[config.mk]
export PLATFORM = ihp-sg13g2
export DESIGN_NAME = cen_accumulator
export DESIGN_NICKNAME = d
export VERILOG_FILES = /design/src/rtl/cen_accumulator.sv
export SDC_FILE = /design/constraint.sdc
export NUM_CORES = 1
export LEC_CHECK = 0
export BUFFER_PORTS_ARGS = -buffer_cell sg13g2_buf_4
export CORE_ASPECT_RATIO = 0.8
export CORE_MARGIN = 25
export CORE_UTILIZATION = 53
export CTS_CLUSTER_DIAMETER = 80
export DETAILED_ROUTE_END_ITERATION = 8
export GPL_ROUTABILITY_DRIVEN = 0
export GPL_TIMING_DRIVEN = 1
export PLACE_DENSITY = 0.83
export SETUP_SLACK_MARGIN = 0.4
export SLEW_MARGIN = 20
export SYNTH_ARGS = -nofsm -noshare
export SYNTH_HDL_FRONTEND = slang
export SYNTH_SLANG_ARGS = --single-unit
[constraint.sdc]
create_clock -name clk -period 2.4 [get_ports clk]
set_input_delay 0.12 -clock clk [delete_from_list [all_inputs] [get_ports clk]]
set_output_delay 0.12 -clock clk [all_outputs]
set_load 0.02 [all_outputs]
[src/rtl/cen_accumulator.sv]
// Four-channel block accumulator feeding the centering divider.
// Sums N_SAMPLES accepted sample sets, then pulses sum_valid for one cycle.
module cen_accumulator #(
  parameter int DATA_W    = 32,
  parameter int SUM_W     = 40,
  parameter int N_SAMPLES = 128
) (
  input  logic                             clk,
  input  logic                             rst,
  input  logic                             start,
  input  logic                             in_valid,
  input  logic [DATA_W-1:0]                x1,
  input  logic [DATA_W-1:0]                x2,
  input  logic [DATA_W-1:0]                x3,
  input  logic [DATA_W-1:0]                x4,
  output logic                             in_ready,
  output logic                             busy,
  output logic [SUM_W-1:0]                 sum1,
  output logic [SUM_W-1:0]                 sum2,
  output logic [SUM_W-1:0]                 sum3,
  output logic [SUM_W-1:0]                 sum4,
  output logic                             sum_valid,
  output logic [$clog2(N_SAMPLES+1)-1:0]   count
);

  localparam int CNT_W = $clog2(N_SAMPLES + 1);

  typedef enum logic [1:0] {
    IDLE = 2'd0,
    ACC  = 2'd1,
    DONE = 2'd2
  } state_t;

  state_t           r_state;
  state_t           w_next;
  logic [SUM_W-1:0] r_sum [4];
  logic [CNT_W-1:0] r_count;
  logic             w_clear;
  logic             w_accept;
  logic             w_last;

  // Start is honoured only between blocks; DONE can chain straight into ACC.
  assign w_clear  = start && ((r_state == IDLE) || (r_state == DONE));
  assign w_accept = in_valid && (r_state == ACC);
  assign w_last   = (r_count == CNT_W'(N_SAMPLES - 1));

  always_comb begin
    w_next = r_state;
    case (r_state)
      IDLE:    if (start) w_next = ACC;
      ACC:     if (w_accept && w_last) w_next = DONE;
      DONE:    w_next = start ? ACC : IDLE;
      default: w_next = IDLE;
    endcase
  end

  always_ff @(posedge clk) begin
    if (rst) begin
      r_state <= IDLE;
      r_count <= '0;
      for (int i = 0; i < 4; i++) r_sum[i] <= '0;
    end else begin
      r_state <= w_next;
      if (w_clear) begin
        r_count <= '0;
        for (int i = 0; i < 4; i++) r_sum[i] <= '0;
      end else if (w_accept) begin
        r_count  <= r_count + CNT_W'(1);
        r_sum[0] <= r_sum[0] + SUM_W'(x1);
        r_sum[1] <= r_sum[1] + SUM_W'(x2);
        r_sum[2] <= r_sum[2] + SUM_W'(x3);
        r_sum[3] <= r_sum[3] + SUM_W'(x4);
      end
    end
  end

  assign in_ready  = (r_state == ACC);
  assign busy      = (r_state == ACC);
  assign sum_valid = (r_state == DONE);
  assign count     = r_count;
  assign sum1      = r_sum[0];
  assign sum2      = r_sum[1];
  assign sum3      = r_sum[2];
  assign sum4      = r_sum[3];

endmodule

==> results.ini, run 1 <==
[yosys]
muxShareOfSynthArea_pct = 0.330
yosysWarnings = 1
synth-simple-area-share_pct = 28.8
synth_ff_type = dfrbpq_1
synth_area_um2 = 27500
ys_seq_area_share_pct = 30.3
synth_compound_area_share_pct = 19.8
synth_comb_area_leader = simple AND/OR/NAND/NOR gates
synth_xor_area_share_pct = 9.72
synth_top_area_cell = dfrbpq_1
ys_ff_latch = 170
synth_cell_type_count = 42
synth_top_area_share_pct = 30.3
synth_cells = 2182
yosys-top-cells-area = dfrbpq_1, o21ai_1, xnor2_1
postSynthAreaPerCell_um2 = 12.6

[sta]
max_slew_margin_pct = 85.3
setup_violations = 3
fin_ws_ps = -24.9
worst_pin_slew_ps = 367
drv_fanout = 1
finalCriticalPeriod_ps = 2420
hold_slack_ps = 29.7
finalHoldViolCount = 0
slew_viol_final = 0
fin_tns_setup_ps = -26.3
fin_skew_ps = 8.45
rsz0062_at_grt = yes
period_share_pct = 101
max_freq_mhz = 412

[placement]
io_buffers = 302
hpwlAfterDp_um = 54900
dp.cells = 2480

[route]
drt.antenna.violating_nets = 0
wl_metal2_um = 39100
drt-pass1-iter-count = 5
wl_metal3_um = 30600
drc = 0
wl_um = 75400
vias_per_cell = 6.11
drt_iter0_markers = 1399
vias = 17237
avgRoutedWirePerCell_um = 26.7
dr_wl_metal4_um = 5610

[worst_hold_path]
hp-start = x2[28]
hp-class = input port to flip-flop

[global_routing]
grt_pass1_vias = 16219
grt_max_degree = 17
grt_overflow_total = 0
antenna_found_initial = 0
grt_util_all_layers_pct = 12.0
grt_pass1_wl_um = 111000

[worst_setup_path]
worstSetupPathType = flip-flop to flip-flop
crit_path_frequent_cell = nand4_1
worstPathCellList = nor2_2 > o21ai_1 > a21oi_2 > a221oi_1 > buf_2 > a21o_2 > nand4_1 > buf_2 > nand4_1 > nand4_1 > a21o_1 > a221oi_1 > o21ai_1 > buf_4 > buf_1 > or3_2 > a21oi_2
start_kind = flip-flop
worstPathRequired_ps = 2650
r2r-start = r_sum[3][1]$_SDFFCE_PN0P_
cp_slowest_cell = a221oi_1
cp_max_fo = 5
critPathLaunch = r_sum[3][1]$_SDFFCE_PN0P_
r2r_slack_ps = -20
slowest_delay_ps = 220
arrival_ps = 2670
cp-end-kind = flip-flop

[floorplan]
die_y_um = 254
die_w_um = 305
coreArea_um2 = 50900
taps = 0
ios = 303
die_area_um2 = 77300
row_count = 53
start_util_pct = 54.0

[clock_tree]
cts_root_buffer = buf_8
cts_tree = built
cts_made_buffers = 49
cts_sinks = 170
htree_levels = 5
clk_pin_slew_ps = 30
clk_path_buf_depth = 3
clkLatencyLatePin_ps = 380

[final_layout]
design.final.nets = 2944
diodes = 0
regArea_um2 = 8400
final_common_cell = buf_4
fill_cells = 2347
multi_input_area_um2 = 16900
final_cell_mix = buf_4, buf_1, o21ai_1, nand2_1, nor2_1
layout-drive-gt1-share_pct = 22.7
instances_no_fill = 2822
area_delta_synth_final_pct = 32.9

[pwr]
p_sw_share_pct = 22.4
p_total_uw = 8520
pwr-share-clk_pct = 35.6
power.leakage_uw = 1.18
power_density_nw_per_um2 = 233
internal-power_uw = 6610
power_frac_comb_pct = 16.4
vdd_drop_max_mv = 5.18
seqPwrFrac_pct = 48.0
power.switching_uw = 1910

[job]
cap_violations = 0

[status]
run_status = finished with violations
violations = fanout limit, setup timing

## metrics by stage
stage / utilization, % / setup slack [ps] / cell area, um^2
after floorplan: - / 113 / 29100
after global placement: 62.3 / -4.49 / 31700
after detailed placement: 62.3 / -109 / 31700
after CTS: 69.6 / 40.5 / 35400
after global routing: 71.8 / -161 / 36500
final: 71.8 / -24.9 / 36500
## worst max-delay path: cells and delay by family (launching register included)
| kind | cells | cell delay [ps] |
|---|---|---|
| AOI/OAI and AO/OA | 8 | 1100 |
| and+or+nand+nor | 5 | 530 |
| buffers and inverters | 4 | 460 |
| DFF | 1 | 210 |
## state kept, by name, indices dropped and copies added (netlist names)
name and flops:
r_sum 160, count 8, r_state 2
## routing by layer
layer	part of all wire [%]	GRT usage [%]	vias up
Metal3	41	17.7	810
Metal4	7.4	0.940	7
Metal2	52	30.8	7915
Metal5	0.072	0	-
Metal1	-	-	8505
## final timing paths
check                               endpoint  depth (start not counted)
setup / recovery  r_sum[3][39]$_SDFFCE_PN0P_                         17
hold / removal    r_sum[1][28]$_SDFFCE_PN0P_                          4
setup reg to reg  r_sum[3][39]$_SDFFCE_PN0P_                         17
hold reg to reg    r_sum[3][7]$_SDFFCE_PN0P_                          1
## layout make-up
type                    instances  share of cell area, %
flip-flops and latches        170                   23.0
tie cells                     170                   3.38
multi-input cells            1624                   46.2
inverters                      88                   1.32
clock buffers                  51                   4.16
repair buffers                709                   21.8
clock inverters                10                  0.149
## cell families (layout without fill, tap and decap cells)
family,count (synthesis),count (layout)
other,1,170
DFF,170,170
AOI/OAI and AO/OA,540,540
and+or+nand+nor,895,895
xor gates and xnor gates,184,184
buffers and inverters,387,858
muxes,5,5
## what timing repair did
item                                    CTS  global route
setup buffers                           196            67
gates resized for setup                  83           129
endpoints found under the setup margin   86           108
hold buffers                             18             0
endpoints found under the hold margin    19             0
pin swaps                               128           165
## synthesized netlist by cell type (2+ instances only)
cell / number
nand3b_1: 24
nor2b_1: 20
and2_1: 62
and3_1: 26
mux2_1: 5
a21oi_1: 134
dfrbpq_1: 170
nand3_1: 67
a21o_1: 77
nor3_2: 3
nor3_1: 71
inv_1: 87
nor4_2: 4
buf_8: 9
nor2_1: 196
or2_2: 4
xor2_1: 45
xnor2_1: 139
or3_2: 3
or2_1: 57
nand4_1: 37
or4_1: 5
nand2b_1: 23
buf_1: 239
o21ai_1: 259
nand2_1: 230
a21oi_2: 5
buf_4: 11
a221oi_1: 33
a22oi_1: 31
buf_16: 2
nor4_1: 21
or3_1: 37
buf_2: 38
## power groups by stage
| stage | Combinational, uW | Clock [uW] | Sequential [uW] |
|---|---|---|---|
| final | 1390 | 3030 | 4090 |
| after global routing | 1520 | 3200 | 4100 |
| after CTS | 1290 | 3050 | 4090 |
| after detailed placement | 1190 | 0 | 4120 |
| after global placement | 1150 | 0 | 4120 |
| after floorplan | 816 | 0 | 4110 |
(Power assumes the default switching activity.)
==> run 2: changes to the inputs <==
--- a/config.mk
+++ b/config.mk
@@ -14,7 +14,7 @@
 export GPL_ROUTABILITY_DRIVEN = 0
 export GPL_TIMING_DRIVEN = 1
 export PLACE_DENSITY = 0.83
-export SETUP_SLACK_MARGIN = 0.4
+export SETUP_SLACK_MARGIN = 0.2
 export SLEW_MARGIN = 20
 export SYNTH_ARGS = -nofsm -noshare
 export SYNTH_HDL_FRONTEND = slang
==> results.ini, run 2 (same netlist as run 1, synthesis figures left out) <==
[pwr]
power_frac_comb_pct = 15.7  ; -0.7 points
vdd_drop_max_mv = 6.20  ; +20%
power.leakage_uw = 1.21  ; +2.4%
power_density_nw_per_um2 = 238  ; +1.9%
pwr-share-clk_pct = 35.8  ; +0.2 points
seqPwrFrac_pct = 48.5  ; +0.5 points
internal-power_uw = 6570  ; -0.68%
p_sw_share_pct = 22.2  ; -0.15 points
power.switching_uw = 1880  ; -1.5%

[worst_hold_path]
hp-class = input port to flip-flop
worstHoldPathCells = 4  ; unchanged

[global_routing]
grt_overflow_total = 0  ; unchanged
grt_pass1_wl_um = 106000  ; -5.2%
grt_pass1_vias = 15450  ; -4.7%
grt_util_all_layers_pct = 11.4  ; -0.58 points
grt_max_degree = 17  ; unchanged
antenna_found_initial = 0  ; unchanged

[route]
avgRoutedWirePerCell_um = 27.1  ; +1.3%
drt.antenna.violating_nets = 0  ; unchanged
drt_iter0_markers = 1340  ; -4.2%
wl_um = 74300  ; -1.5%
vias_per_cell = 6.14  ; +0.56%
vias = 16855  ; -2.2%
drc = 0  ; unchanged
wl_metal2_um = 39100  ; -0.14%
wl_metal3_um = 30200  ; -1.3%
dr_wl_metal4_um = 4930  ; -12%
drt-pass1-iter-count = 5  ; unchanged

[floorplan]
die_w_um = 305  ; unchanged
row_count = 53  ; unchanged
die_y_um = 254  ; unchanged
start_util_pct = 54.0  ; unchanged
taps = 0  ; unchanged
coreArea_um2 = 50900  ; unchanged
ios = 303  ; unchanged
die_area_um2 = 77300  ; unchanged

[final_layout]
largest_reg_flops = 160  ; unchanged
area_delta_synth_final_pct = 29.2
regArea_um2 = 8380  ; -0.15%
design.final.nets = 2867  ; -2.6%
instances_no_fill = 2744  ; -2.8%
diodes = 0  ; unchanged
layout-drive-gt1-share_pct = 19.5  ; -3.2 points
fill_cells = 2501  ; +6.6%
final_common_cell = buf_4
final_util_pct = 69.8  ; -2.0 points
top_register = r_sum
multi_input_area_um2 = 16600  ; -1.5%
final_cell_mix = buf_4, o21ai_1, buf_1, nand2_1, nor2_1

[sta]
drv_fanout = 1  ; unchanged
fin_tns_setup_ps = -4540  ; -4510 ps
finalCriticalPeriod_ps = 3110  ; +682 ps
period_share_pct = 129  ; +28 points
max_freq_mhz = 322  ; -22%
fin_skew_ps = 10.3  ; +1.89 ps
max_slew_margin_pct = 84.5  ; -0.80 points
setup_violations = 22  ; +19
hold_slack_ps = 31.3  ; +1.55 ps
slew_viol_final = 0  ; unchanged
rsz0062_at_grt = yes
fin_ws_ps = -707  ; -682 ps
worst_pin_slew_ps = 387  ; +20.1 ps
finalHoldViolCount = 0  ; unchanged

[status]
run_status = finished with violations
violations = fanout limit, setup timing

[worst_setup_path]
cp_max_fo = 2  ; -3
start_kind = flip-flop
slowest_delay_ps = 190  ; -30 ps
worstRegToRegCells = 35  ; +18
arrival_ps = 3350  ; +680 ps
cp_slowest_cell = dfrbpq_2
worstPathRequired_ps = 2640  ; about the same
cp-end-kind = flip-flop
worstSetupPathType = flip-flop to flip-flop
crit_path_frequent_cell = buf_1

[clock_tree]
cts_sinks = 170  ; unchanged
cts_root_buffer = buf_8
htree_levels = 5  ; unchanged
cts_made_buffers = 49  ; unchanged
clkLatencyLatePin_ps = 380  ; about the same
clk_path_buf_depth = 3  ; unchanged
clk_pin_slew_ps = 30  ; about the same
cts_tree = built

[placement]
dp.cells = 2502  ; +0.89%
hpwlAfterDp_um = 55700  ; +1.4%
io_buffers = 302  ; unchanged

[job]
cap_violations = 0  ; unchanged

-- run 2: cell types whose count changed in the layout (fill, tap and decap cells not counted), sizes merged --
| cell | delta |
|---|---|
| buf | -84 |
| dlygate4sd3 | +6 |
-- run 2: metrics by stage --
| stage | cell area (um^2) | power, uW | setup slack (ps) |
|---|---|---|---|
| 3_5_place_dp | 31700 | 5310 | -296 |
| 6_report | 35500 | 8440 | -707 |
| 2_1_floorplan | 28800 | 4900 | 113 |
| 4_1_cts | 34100 | 8370 | -272 |
| 5_1_grt | 35500 | 8730 | -792 |
| 3_3_place_gp | 31700 | 5260 | -194 |
-- run 2: path summary, 6_finish.rpt --
path                                   from                    endpoint  slack [ps]
hold reg to reg   r_sum[0][0]$_SDFFCE_PN0P_   r_sum[0][0]$_SDFFCE_PN0P_         310
hold / removal                       x1[22]  r_sum[0][22]$_SDFFCE_PN0P_          30
setup reg to reg  r_sum[3][0]$_SDFFCE_PN0P_   r_sum[3][1]$_SDFFCE_PN0P_        -710
setup / recovery  r_sum[3][0]$_SDFFCE_PN0P_   r_sum[3][1]$_SDFFCE_PN0P_        -710
-- run 2: power groups by stage --
stage	registers, uW	logic (uW)	clock network, uW
floorplan	4100	801	0
global placement	4110	1150	0
detailed placement	4120	1190	0
CTS	4090	1240	3050
global route	4110	1450	3170
finish	4100	1330	3020
-- run 2: critical path, delay by kind of cell (launching register included) --
kind	cells	cell delay [ps]
AND/OR/NAND/NOR	2	110
AO/OA/AOI/OAI	2	190
flip-flops	1	190
XOR/XNOR	1	110
buffers and inverters	30	2390
-- run 2: final cells by class --
class                           instances  area share (%)
Clock buffer                           50            4.26
Clock inverter                         10           0.153
Multi-Input combinational cell       1624            46.8
Timing Repair Buffer                  632            20.4
Sequential cell                       170            23.6
Tie cell                              170            3.47
Inverter                               88            1.35
-- run 2: per-layer routing --
metal,up-vias,part of all wire [%],global-route usage [%]
Metal5,-,0.051,0
Metal4,2,6.6,0.704
Metal3,763,41,17.3
Metal2,7764,53,28.9
Metal1,8326,-,-
-- run 2: what timing repair did --
item / CTS / global route
cloned: 0 / 0
hold endpoints to repair: 24 / 0
gates resized for setup: 33 / 109
pin swaps: 59 / 139
setup endpoints to repair: 52 / 83
hold buffers: 24 / 0
setup buffers: 41 / 117
==> run 3: changes to the inputs <==
--- a/config.mk
+++ b/config.mk
@@ -5,15 +5,15 @@
 export SDC_FILE = /design/constraint.sdc
 export NUM_CORES = 1
 export LEC_CHECK = 0
-export BUFFER_PORTS_ARGS = -buffer_cell sg13g2_buf_4
 export CORE_ASPECT_RATIO = 0.8
 export CORE_MARGIN = 25
-export CORE_UTILIZATION = 53
+export CORE_UTILIZATION = 61
 export CTS_CLUSTER_DIAMETER = 80
 export DETAILED_ROUTE_END_ITERATION = 8
+export DONT_BUFFER_PORTS = 1
 export GPL_ROUTABILITY_DRIVEN = 0
 export GPL_TIMING_DRIVEN = 1
-export PLACE_DENSITY = 0.83
+export PLACE_DENSITY = 0.82
 export SETUP_SLACK_MARGIN = 0.2
 export SLEW_MARGIN = 20
 export SYNTH_ARGS = -nofsm -noshare
==> constraint.sdc (replaced) <==
create_clock -name clk -period 3.9 [get_ports clk]
set_input_delay 0.195 -clock clk [delete_from_list [all_inputs] [get_ports clk]]
set_output_delay 0.195 -clock clk [all_outputs]
set_load 0.02 [all_outputs]
==> results.ini, run 3 (same netlist as run 1, synthesis figures left out) <==
[final_layout]
regArea_um2 = 8330  ; -0.65%
area_delta_synth_final_pct = 4.31
final_common_cell = o21ai_1
final_cell_mix = o21ai_1, nand2_1, nor2_1, dfrbpq_1, tiehi
top_register = r_sum
largest_reg_flops = 160  ; unchanged
fill_cells = 2216  ; -11%
diodes = 0  ; unchanged
multi_input_area_um2 = 16100  ; -2.9%
final_area_um2 = 28700  ; -19%
design.final.nets = 2341  ; -18%
layout-drive-gt1-share_pct = 3.34  ; -16 points

[pwr]
power_frac_comb_pct = 10.1  ; -5.6 points
power.switching_uw = 1030  ; -45%
seqPwrFrac_pct = 52.2  ; +3.7 points
power.leakage_uw = 1.09  ; -9.5%
internal-power_uw = 3880  ; -41%
p_sw_share_pct = 21.0  ; -1.2 points
vdd_drop_max_mv = 2.47  ; -60%
pwr-share-clk_pct = 37.7  ; +1.9 points
power_density_nw_per_um2 = 171  ; -28%

[sta]
max_slew_margin_pct = 78.8  ; -5.7 points
max_freq_mhz = 292  ; -9.2%
worst_pin_slew_ps = 531  ; +144 ps
rsz0062_at_grt = no
period_share_pct = 87.7  ; -42 points
slew_viol_final = 0  ; unchanged
setup_violations = 0  ; -100%
fin_tns_setup_ps = 0  ; +4540 ps
finalCriticalPeriod_ps = 3420  ; +315 ps
fin_skew_ps = 11.7  ; +1.32 ps
finalHoldViolCount = 0  ; unchanged
drv_fanout = 1  ; unchanged
hold_slack_ps = 22.6  ; -8.72 ps

[route]
wl_metal2_um = 31800  ; -18%
drc = 0  ; unchanged
vias_per_cell = 6.53  ; +6.3%
wl_metal3_um = 27600  ; -8.7%
wl_um = 62200  ; -16%
dr_wl_metal4_um = 2690  ; -45%
drt_iter0_markers = 1205  ; -10%
vias = 14480  ; -14%
avgRoutedWirePerCell_um = 28.0  ; +3.7%
drt-pass1-iter-count = 5  ; unchanged
top_layer = Metal5
drt.antenna.violating_nets = 0  ; unchanged

[global_routing]
grt_util_all_layers_pct = 11.5  ; +0.084 points
grt_max_degree = 17  ; unchanged
grt_pass1_vias = 13655  ; -12%
antenna_found_initial = 0  ; unchanged
grt_pass1_wl_um = 94700  ; -10%
grt_overflow_total = 0  ; unchanged

[worst_setup_path]
start_kind = flip-flop
r2r-start = r_sum[3][0]$_SDFFCE_PN0P_
path_delay_family = compound AO/OA/AOI/OAI gates
cp_slowest_cell = a221oi_1
worstPathRequired_ps = 4150  ; +1510 ps
worstPathCellList = nand2_2 > o21ai_1 > a21oi_2 > a221oi_1 > a21o_2 > nand4_1 > nand4_1 > nand4_1 > a21o_1 > a221oi_1 > buf_1 > o21ai_1 > buf_1 > or3_2 > a21oi_1
crit_buf_inv = 2  ; -93%
worstRegToRegCells = 15  ; -57%
crit_path_frequent_cell = nand4_1
worstSetupPathType = flip-flop to flip-flop
critPathLaunch = r_sum[3][0]$_SDFFCE_PN0P_
arrival_ps = 3670  ; +320 ps
r2r_slack_ps = 480  ; +1190 ps
reg2reg_to = r_sum[3][35]$_SDFFCE_PN0P_
cp-end-kind = flip-flop
cp_max_fo = 7  ; +5
slowest_delay_ps = 420  ; +230 ps

[placement]
hpwlAfterDp_um = 50200  ; -9.9%
postPlaceCellArea_um2 = 26800  ; -15%
io_buffers = 0  ; -100%

[clock_tree]
clkLatencyLatePin_ps = 370  ; about the same
cts_root_buffer = buf_8
clk_pin_slew_ps = 30  ; about the same
cts_tree = built
cts_sinks = 170  ; unchanged
cts_made_buffers = 49  ; unchanged
clk_path_buf_depth = 3  ; unchanged
cts_setup_buffers = 0  ; -100%
htree_levels = 5  ; unchanged

[floorplan]
coreArea_um2 = 43800  ; -14%
taps = 0  ; unchanged
ios = 303  ; unchanged
die_area_um2 = 68900  ; -11%
row_count = 49  ; -7.5%
die_y_um = 240  ; -5.4%
die_w_um = 287  ; -5.7%
start_util_pct = 62.7  ; +8.7 points

[status]
run_status = finished with violations
violations = fanout limit

[worst_hold_path]
worstHoldPathCells = 3  ; -1
hold_end = r_sum[3][10]$_SDFFCE_PN0P_
hp-start = x4[10]
hp-class = input port to flip-flop

[job]
cap_violations = 0  ; unchanged

-- run 3: per-stage QoR --
step	setup slack, ps	instances	power, uW	utilization, %
floorplan	1490	2351	3010	-
global placement	645	2139	3040	61.1
detailed placement	516	2139	3060	61.1
CTS	503	2217	4920	65.4
global route	260	2217	5080	65.4
finish	478	2217	4910	65.4
-- run 3: how the worst max path moves through the flow --
stage                                       to  slack, ps  cells past startpoint
global placement    r_sum[3][36]$_SDFFCE_PN0P_        640                     15
floorplan           r_sum[3][38]$_SDFFCE_PN0P_       1490                     18
global route        r_sum[3][36]$_SDFFCE_PN0P_        260                     15
detailed placement  r_sum[3][35]$_SDFFCE_PN0P_        520                     15
CTS                 r_sum[3][35]$_SDFFCE_PN0P_        500                     15
finish              r_sum[3][35]$_SDFFCE_PN0P_        480                     15
-- run 3: cell type report --
cell class	instances	area share [%]
clock buffers	49	5.25
clock inverters	10	0.190
multi-input cells	1624	56.2
tie cells	170	4.30
repair buffers	106	3.28
flip-flops and latches	170	29.1
inverters	88	1.68
-- run 3: layer usage --
layer	vias to the layer above	global-route usage [%]
Metal3	534	18.5
Metal2	6656	28.1
Metal1	7279	-
Metal4	11	0.283
Metal5	-	0
-- run 3: timing repair --
action                     4_1_cts  5_1_grt
setup endpoints to repair        0        0
resized for setup                0        0
hold endpoints to repair        21        0
hold buffers                    19        0
-- run 3: power groups by stage --
stage | Clock (uW) | Sequential [uW] | Combinational [uW]
after floorplan | 0 | 2520 | 491
final | 1850 | 2560 | 499
after detailed placement | 0 | 2590 | 472
after global placement | 0 | 2580 | 453
after global routing | 1950 | 2580 | 557
after CTS | 1860 | 2570 | 490
-- run 3: worst min-delay path, delay by kind of cell --
kind	cells	cell delay [ps]
XOR/XNOR	1	70
AO/OA/AOI/OAI	1	50
AND/OR/NAND/NOR	1	40
